**src/rtl/dac_i2s_transmitter.sv**
```systemverilog
// I2S master transmitter for a 24-bit stereo DAC: derives SCK/BCK/LRCK from
// cmn_clk and serialises one buffered sample pair per 64-BCK frame.
module dac_i2s_transmitter #(
    parameter int BCK_HALF = 49,
    parameter int SCK_BIT  = 3
) (
    input  logic        cmn_clk,
    input  logic        cmn_rst,
    input  logic        s_tvalid,
    output logic        s_tready,
    input  logic [23:0] s_left,
    input  logic [23:0] s_right,
    output logic        dac_sck,
    output logic        dac_bck,
    output logic        dac_lrck,
    output logic        dac_din,
    output logic        underrun,
    output logic        frame_start
);

    localparam int CW = (BCK_HALF > 2) ? $clog2(BCK_HALF) : 1;

    logic [3:0]    r_sck_cnt;
    logic [CW-1:0] r_bck_cnt;
    logic          r_bck;
    logic [5:0]    r_bit;
    logic          r_lrck;
    logic          r_din;
    logic          r_underrun;
    logic          r_frame_start;
    logic          r_tready;
    logic          r_full;
    logic [23:0]   r_sh_l;
    logic [23:0]   r_sh_r;
    logic [23:0]   r_buf_l;
    logic [23:0]   r_buf_r;

    logic          w_bck_tc;
    logic          w_fall;
    logic          w_load;
    logic          w_xfer;
    logic          w_full_nxt;
    logic [5:0]    w_bit_nxt;
    logic [4:0]    w_k;
    logic          w_in_word;
    logic          w_data_bit;

    assign w_bck_tc   = (r_bck_cnt == CW'(BCK_HALF - 1));
    assign w_fall     = w_bck_tc && r_bck;
    assign w_load     = w_fall && (r_bit == 6'd63);
    assign w_xfer     = s_tvalid && r_tready;
    assign w_bit_nxt  = r_bit + 6'd1;
    assign w_k        = w_bit_nxt[4:0];
    // Slot bit 0 is the I2S one-bit delay; bits 1..24 carry the word MSB first.
    assign w_in_word  = (w_k != 5'd0) && (w_k <= 5'd24);
    assign w_data_bit = w_bit_nxt[5] ? r_sh_r[23] : r_sh_l[23];
    // A transfer coinciding with a load from empty lands in the buffer.
    assign w_full_nxt = (r_full && !w_load) || w_xfer;

    always_ff @(posedge cmn_clk or posedge cmn_rst) begin
        if (cmn_rst) begin
            r_sck_cnt <= 4'd0;
            r_bck_cnt <= '0;
            r_bck     <= 1'b0;
        end else begin
            r_sck_cnt <= r_sck_cnt + 4'd1;
            if (w_bck_tc) begin
                r_bck_cnt <= '0;
                r_bck     <= ~r_bck;
            end else begin
                r_bck_cnt <= r_bck_cnt + CW'(1);
            end
        end
    end

    always_ff @(posedge cmn_clk or posedge cmn_rst) begin
        if (cmn_rst) begin
            r_bit         <= 6'd63;
            r_lrck        <= 1'b0;
            r_din         <= 1'b0;
            r_underrun    <= 1'b0;
            r_frame_start <= 1'b0;
            r_sh_l        <= 24'd0;
            r_sh_r        <= 24'd0;
        end else begin
            r_underrun    <= w_load && !r_full;
            r_frame_start <= w_load;
            if (w_fall) begin
                r_bit  <= w_bit_nxt;
                r_lrck <= w_bit_nxt[5];
                r_din  <= w_in_word && w_data_bit;
                if (w_load) begin
                    r_sh_l <= r_full ? r_buf_l : 24'd0;
                    r_sh_r <= r_full ? r_buf_r : 24'd0;
                end else if (w_in_word) begin
                    if (w_bit_nxt[5]) begin
                        r_sh_r <= {r_sh_r[22:0], 1'b0};
                    end else begin
                        r_sh_l <= {r_sh_l[22:0], 1'b0};
                    end
                end
            end
        end
    end

    always_ff @(posedge cmn_clk or posedge cmn_rst) begin
        if (cmn_rst) begin
            r_full   <= 1'b0;
            r_tready <= 1'b0;
            r_buf_l  <= 24'd0;
            r_buf_r  <= 24'd0;
        end else begin
            r_full   <= w_full_nxt;
            r_tready <= !w_full_nxt;
            if (w_xfer) begin
                r_buf_l <= s_left;
                r_buf_r <= s_right;
            end
        end
    end

    assign dac_sck     = r_sck_cnt[SCK_BIT];
    assign dac_bck     = r_bck;
    assign dac_lrck    = r_lrck;
    assign dac_din     = r_din;
    assign underrun    = r_underrun;
    assign frame_start = r_frame_start;
    assign s_tready    = r_tready;

endmodule

```
**config.mk**
```make
export PLATFORM = ihp-sg13g2
export DESIGN_NAME = dac_i2s_transmitter
export DESIGN_NICKNAME = d
export VERILOG_FILES = /design/src/rtl/dac_i2s_transmitter.sv
export SDC_FILE = /design/constraint.sdc
export NUM_CORES = 1
export LEC_CHECK = 0
export BUFFER_PORTS_ARGS = -buffer_cell sg13g2_buf_2
export CAP_MARGIN = 0
export CORE_MARGIN = 20
export CORE_UTILIZATION = 50
export DETAILED_ROUTE_END_ITERATION = 16
export GPL_TIMING_DRIVEN = 0
export HOLD_SLACK_MARGIN = 0.15
export PLACE_DENSITY = 0.7
export SKIP_LAST_GASP = 1
export SYNTH_ARGS = -nofsm -noshare
export SYNTH_HDL_FRONTEND = slang
export SYNTH_SLANG_ARGS = --single-unit
```
**constraint.sdc**
```tcl
create_clock -name cmn_clk -period 3.86 [get_ports cmn_clk]
set_input_delay 0.772 -clock cmn_clk [delete_from_list [all_inputs] [get_ports cmn_clk]]
set_output_delay 0.772 -clock cmn_clk [all_outputs]
set_load 0.05 [all_outputs]
```
==> flow_summary_export.csv, run 1 <==
group,metric,value,unit
outcome,outcome,"finished with violations",
outcome,violations,"max-fanout violations",
clocking,cts_buffers,49,
logic_synthesis,ys_types,29,
logic_synthesis,ys_seq_area_frac,0.590,
power_and_ir_drop,power_density,277,nW/um2
run,max-cap-violations,0,
logic_synthesis,ys_top_cells_by_count,"119 x dfrbpq_1, 73 x o21ai_1, 71 x mux2_1",
setup_path,r2r_cells,9,
clocking,cts_sinks,119,
clocking,clock-root-buffer,"buf_8",
logic_synthesis,syn_area,9880,um2
detailed_routing,vias,3921,
timing,fin_crit,1.68,ns
die,core_area,19100,um2
logic_synthesis,syn_nets,522,
clocking,path_clk_slew,0.02,ns
min_path,hold_path.class,"flip-flop to flip-flop",
setup_path,setup.worst_path.start_class,"flip-flop",
logic_synthesis,netlist_instances,471,
logic_synthesis,yosysMostFrequentCell,"dfrbpq_1",
clocking,cts_resized,0,
layout,nets,679,
logic_synthesis,yosys_warnings,1,
logic_synthesis,synth_top_area_frac,0.590,
global_route,grt_use_total,0.0731,
logic_synthesis,yosys_most_used_dff,"dfrbpq_1",
clocking,cts_tree,"done",
layout,n_fill_cell,883,
setup_path,startpoint,"r_bit[0]$_DFFE_PP1P_",
die,die_y,181,um
timing,drv_fanout,1,
timing,finalCritPeriodShare,0.435,
layout,antenna_cells,0,
clocking,clock_latency,0.36,ns
setup_path,endpoint,"r_sh_l[23]$_DFFE_PP0P_",
detailed_routing,drc,0,
timing,setup_violations,0,
setup_path,path_cells,"or3_1 > buf_2 > buf_4 > buf_1 > nor3_2 > buf_8 > buf_1 > a22oi_1 > o21ai_1",
placed_design,globalplace.congestion,0.513,
global_route,grt_start_max_net_pins,17,
setup_path,r2r-start,"r_bit[0]$_DFFE_PP1P_",
layout,syn2layout_area_growth,24.6,%
detailed_routing,wl_per_cell,27.4,um
detailed_routing,dr_wl_metal4,229,um
setup_path,cp.depth,9,
logic_synthesis,ys_ff_latch,119,
global_route,grt_pass1_wl,27.9,mm
die,dieWidth,181,um
detailed_routing,vias_per_cell,6.17,
timing,max-slew-margin-rel,0.874,
setup_path,crit_required,4.09,ns
timing,rsz0062_at_grt,"false",
global_route,first_global_vias,4240,
setup_path,cp-end-kind,"flip-flop",
setup_path,critPathTopFamily,"buffers and inverters",
clocking,post-cts-setup-buffers,0,
power_and_ir_drop,p_leak,0.526,uW
setup_path,cp_slowest_cell,"nor3_2",
die,rows,36,
placed_design,hpwl,12.2,mm
die,dieArea,32600,um2
setup_path,regToRegSetupSlack,2.18,ns
placed_design,dp.cells,577,
timing,fmax,596,MHz
timing,final_max_slew_viol_count,0,
setup_path,cp_max_fo,8,
clocking,htree_levels,5,
timing,timing.setup.tns,0,ns
detailed_routing,wl_metal2,9.68,mm
setup_path,crit_type,"flip-flop to flip-flop",
detailed_routing,highest_layer,"Metal4",
logic_synthesis,syn_area_per_cell,21.0,um2
layout,drive_above_1_share,0.209,
detailed_routing,metal3_length,7.50,mm
global_route,overflow,0,
timing,fin_skew,0.00808,ns
setup_path,reg2reg_to,"r_sh_l[23]$_DFFE_PP0P_",
clocking,cts_hold_buf,0,
die,nWellTaps,0,
detailed_routing,firstDrtPassIters,4,
detailed_routing,drt_iter0_markers,212,
logic_synthesis,synth_area_leaders,"dfrbpq_1 59%, mux2_1 13%, o21ai_1 6.7%",
layout,stdcell_count,635,
clocking,cts_buffer_depth,3,
setup_path,path_buf_inv,5,
setup_path,critical_path.most_common_cell,"buf_1",
logic_synthesis,yosysTopAreaCell,"dfrbpq_1",
die,io_pins,58,
timing,tightestPinTransition,0.317,ns
timing,hold_viol_final,0,
global_route,antenna_found_initial,0,
die,start_util,0.518,
power_and_ir_drop,ir_drop,0.00321,V
detailed_routing,ant_nets,0,
placed_design,port_buffers,57,
setup_path,critPathMaxStageDelay,0.30,ns
setup_path,crit_arrival,1.91,ns
detailed_routing,routed_wirelength,17.4,mm
==> power by group <==
group | switching, uW | internal, uW
combinational | 21.6 | 15.8
sequential | 0 | 1670
clock | 478 | 1230
total | 499 | 2910
==> registers in the layout, indices dropped and copies added (netlist names) <==
register	cells
r_sh_l	24
dac_bck	1
r_sck_cnt	4
r_buf_r	24
r_full	1
frame_start	1
s_tready	1
r_sh_r	24
r_buf_l	24
r_bit	6
r_bck_cnt	6
dac_lrck	1
dac_din	1
underrun	1
==> metal layers <==
metal   GRT usage  vias up
Metal1          -     2040
Metal5          0        -
Metal4          0        0
Metal3      0.111       48
Metal2      0.191     1833
==> cell usage in the layout, fill, tap and decap left out, types with 7 or more instances in the layout <==
cell type,count
buf_2,70
o21ai_1,73
nand2_1,34
nor3_1,7
buf_8,38
buf_16,18
buf_1,68
dfrbpq_1,119
mux2_1,71
xor2_1,8
a22oi_1,23
inv_1,36
a21o_1,26
==> through the flow <==
step	cell area [um2]	hold slack [ns]	setup slack, ns	utilization	power (uW)
3_3_place_gp	10400	0.265	0.0614	0.545	1720
4_1_cts	12300	0.280	2.17	0.645	3420
2_1_floorplan	9880	0.254	0.841	-	1700
6_report	12300	0.277	2.18	0.645	3410
3_5_place_dp	10800	0.271	1.83	0.564	1720
5_1_grt	12300	0.299	2.04	0.645	3500
==> worst reg2reg max path, stage delays in order (launching register included) <==
cell and delay [ns]:
dfrbpq_1 0.20, or3_1 0.16, buf_2 0.09, buf_4 0.08, buf_1 0.16, nor3_2 0.30, buf_8 0.16, buf_1 0.17
a22oi_1 0.13, o21ai_1 0.10
==> layout make-up <==
type,count,area [um2],share of cell area
repair buffers,106,873,0.0709
plain buffers,43,523,0.0425
inverters,27,147,0.0119
multi-input cells,282,3380,0.275
clock buffers,49,1500,0.122
clock inverters,9,49.0,0.00398
flip-flops and latches,119,5830,0.474
==> logic make-up (layout without fill, tap and decap cells) <==
group	Yosys count	in the layout	synth area share
flops	119	119	0.590
simple gates	70	70	0.0608
buf+inv	70	234	0.0678
xor+xnor	14	14	0.0206
compound gates	127	127	0.130
mux	71	71	0.130
==> how the worst min path moves through the flow <==
| stage | from | endpoint | slack (ns) | depth (start not counted) |
|---|---|---|---|---|
| finish | r_sck_cnt[3]$_DFF_PP0_ | r_sck_cnt[3]$_DFF_PP0_ | 0.28 | 1 |
| global route | r_bit[2]$_DFFE_PP1P_ | r_bit[2]$_DFFE_PP1P_ | 0.30 | 1 |
| CTS | r_sck_cnt[1]$_DFF_PP0_ | r_sck_cnt[1]$_DFF_PP0_ | 0.28 | 1 |
| detailed placement | r_sck_cnt[1]$_DFF_PP0_ | r_sck_cnt[1]$_DFF_PP0_ | 0.27 | 1 |
| global placement | r_bit[2]$_DFFE_PP1P_ | r_bit[2]$_DFFE_PP1P_ | 0.27 | 1 |
| floorplan | r_bit[2]$_DFFE_PP1P_ | r_bit[2]$_DFFE_PP1P_ | 0.25 | 1 |
(Power assumes the default switching activity.)
==> run 2, diff against run 1 <==
- PLACE_DENSITY: 0.7 -> 0.73
- clock period: 3.86 -> 1.44 ns (I/O delays scaled with it)
==> flow_summary_export.csv, run 2 (synthesis results as in run 1) <==
group,metric,value,unit
outcome,outcome,"finished with violations",
outcome,violations,"max-fanout violations",
setup_path,cp_max_fo,8,
timing,drv_fanout,1,
global_route,grt_start_max_net_pins,17,
timing,max-slew-margin-rel,0.884,
clocking,htree_levels,5,
die,rows,36,
layout,multi_input_area,3380,um2
layout,regArea,5830,um2
detailed_routing,vias,4175,
timing,final_max_slew_viol_count,0,
detailed_routing,wl_per_cell,26.4,um
global_route,grt_pass1_wl,28.7,mm
timing,fmax,735,MHz
layout,design_area,13200,um2
setup_path,crit_type,"flip-flop to flip-flop",
setup_path,setup.worst_path.start_class,"flip-flop",
detailed_routing,ant_nets,0,
timing,hold_viol_final,0,
placed_design,dp.cells,577,
layout,n_fill_cell,804,
die,dieArea,32600,um2
global_route,first_global_vias,4397,
placed_design,hpwl,12.5,mm
die,nWellTaps,0,
setup_path,cp-end-kind,"flip-flop",
timing,finalCritPeriodShare,0.945,
setup_path,crit_arrival,1.57,ns
die,dieWidth,181,um
power_and_ir_drop,p_leak,0.496,uW
clocking,cts_tree,"done",
detailed_routing,firstDrtPassIters,4,
detailed_routing,wl_metal2,10.1,mm
power_and_ir_drop,ir_drop,0.0159,V
layout,antenna_cells,0,
placed_design,port_buffers,57,
layout,syn2layout_area_growth,33.3,%
timing,fin_skew,0.0303,ns
layout,stdcell_count,688,
timing,rsz0062_at_grt,"true",
die,core_area,19100,um2
layout,final_cell_mix,"119 x dfrbpq_1, 76 x buf_2, 73 x o21ai_1",
layout,nets,732,
power_and_ir_drop,power_density,700,nW/um2
layout,drive_above_1_share,0.208,
global_route,antenna_found_initial,0,
run,max-cap-violations,0,
placed_design,globalplace.congestion,0.504,
timing,tightestPinTransition,0.292,ns
die,die_y,181,um
clocking,cts_buffers,49,
global_route,grt_use_total,0.0761,
detailed_routing,vias_per_cell,6.07,
detailed_routing,routed_wirelength,18.1,mm
clocking,cts_sinks,119,
min_path,hold_path.class,"flip-flop to flip-flop",
timing,setup_violations,0,
detailed_routing,metal3_length,7.61,mm
clocking,cts_buffer_depth,3,
detailed_routing,dr_wl_metal4,393,um
global_route,overflow,0,
detailed_routing,drt_iter0_markers,187,
clocking,clock_latency,0.38,ns
timing,fin_crit,1.36,ns
die,start_util,0.518,
detailed_routing,drc,0,
clocking,path_clk_slew,0.02,ns
clocking,clock-root-buffer,"buf_8",
setup_path,crit_required,1.65,ns
placed_design,placed_area,10800,um2
die,io_pins,58,
layout,final_common_cell,"dfrbpq_1",
-- run 2: power breakdown --
group / switching [uW] / total (uW) / internal, uW
clock: 1270 / 4580 / 3300
sequential: 0 / 4470 / 4470
combinational: 68.6 / 181 / 112
-- run 2: repair_timing --
| item | 4_1_cts | 5_1_grt |
|---|---|---|
| gates cloned | 0 | 0 |
| setup buffers | 3 | 2 |
| pin swaps | 1 | 4 |
| hold endpoints to repair | 48 | 0 |
| resized for setup | 4 | 6 |
| setup endpoints to repair | 30 | 26 |
| hold buffers | 48 | 0 |
-- run 2: layout make-up --
cell class                 instances  area share
sequential                       119       0.443
multi-input combinational        282       0.257
timing repair buffer             159       0.132
clock buffer                      49       0.114
buffer                            43      0.0397
inverter                          27      0.0116
clock inverter                     9     0.00372
-- run 2: stage by stage --
step | setup TNS [ns] | hold WS, ns | worst slack (ns) | utilization | power [uW]
2_1_floorplan | 0 | 0.254 | 0.295 | - | 4530
3_3_place_gp | 0 | 0.266 | 0.140 | 0.545 | 4590
3_5_place_dp | -3.25 | 0.269 | -0.227 | 0.564 | 4600
4_1_cts | 0 | 0.280 | 0.0135 | 0.689 | 9260
5_1_grt | -0.0338 | 0.273 | -0.0338 | 0.691 | 9460
6_report | 0 | 0.276 | 0.0796 | 0.691 | 9230
-- run 2: worst paths after layout --
| kind | endpoint | cells past startpoint | slack (ns) | start |
|---|---|---|---|---|
| setup reg to reg | r_sh_l[13]$_DFFE_PP0P_ | 10 | 0.08 | r_bit[0]$_DFFE_PP1P_ |
| hold / removal | r_sck_cnt[1]$_DFF_PP0_ | 1 | 0.28 | r_sck_cnt[1]$_DFF_PP0_ |
| setup / recovery | r_sh_l[13]$_DFFE_PP0P_ | 10 | 0.08 | r_bit[0]$_DFFE_PP1P_ |
| min in group asynchronous | r_sh_r[3]$_DFFE_PP0P_ | 4 | 0.44 | cmn_rst |
| max in group asynchronous | r_buf_r[15]$_DFFE_PP0P_ | 6 | 0.38 | cmn_rst |
| hold reg to reg | r_sck_cnt[1]$_DFF_PP0_ | 1 | 0.28 | r_sck_cnt[1]$_DFF_PP0_ |
-- run 2: worst max-delay path, cell delays in order (launching register included) --
cell and delay (ns):
dfrbpq_1 0.20, or3_1 0.16, buf_2 0.09, buf_4 0.08, buf_4 0.10, nor3_2 0.13
buf_8 0.11, buf_8 0.07, buf_4 0.11, a22oi_1 0.07, o21ai_1 0.11
-- run 2: routing by layer --
| layer | vias up | share of wire | global-route usage |
|---|---|---|---|
| Metal4 | 0 | 0.022 | 0.00110 |
| Metal5 | - | 0 | 0 |
| Metal3 | 67 | 0.42 | 0.114 |
| Metal1 | 2167 | - | - |
| Metal2 | 1941 | 0.56 | 0.200 |
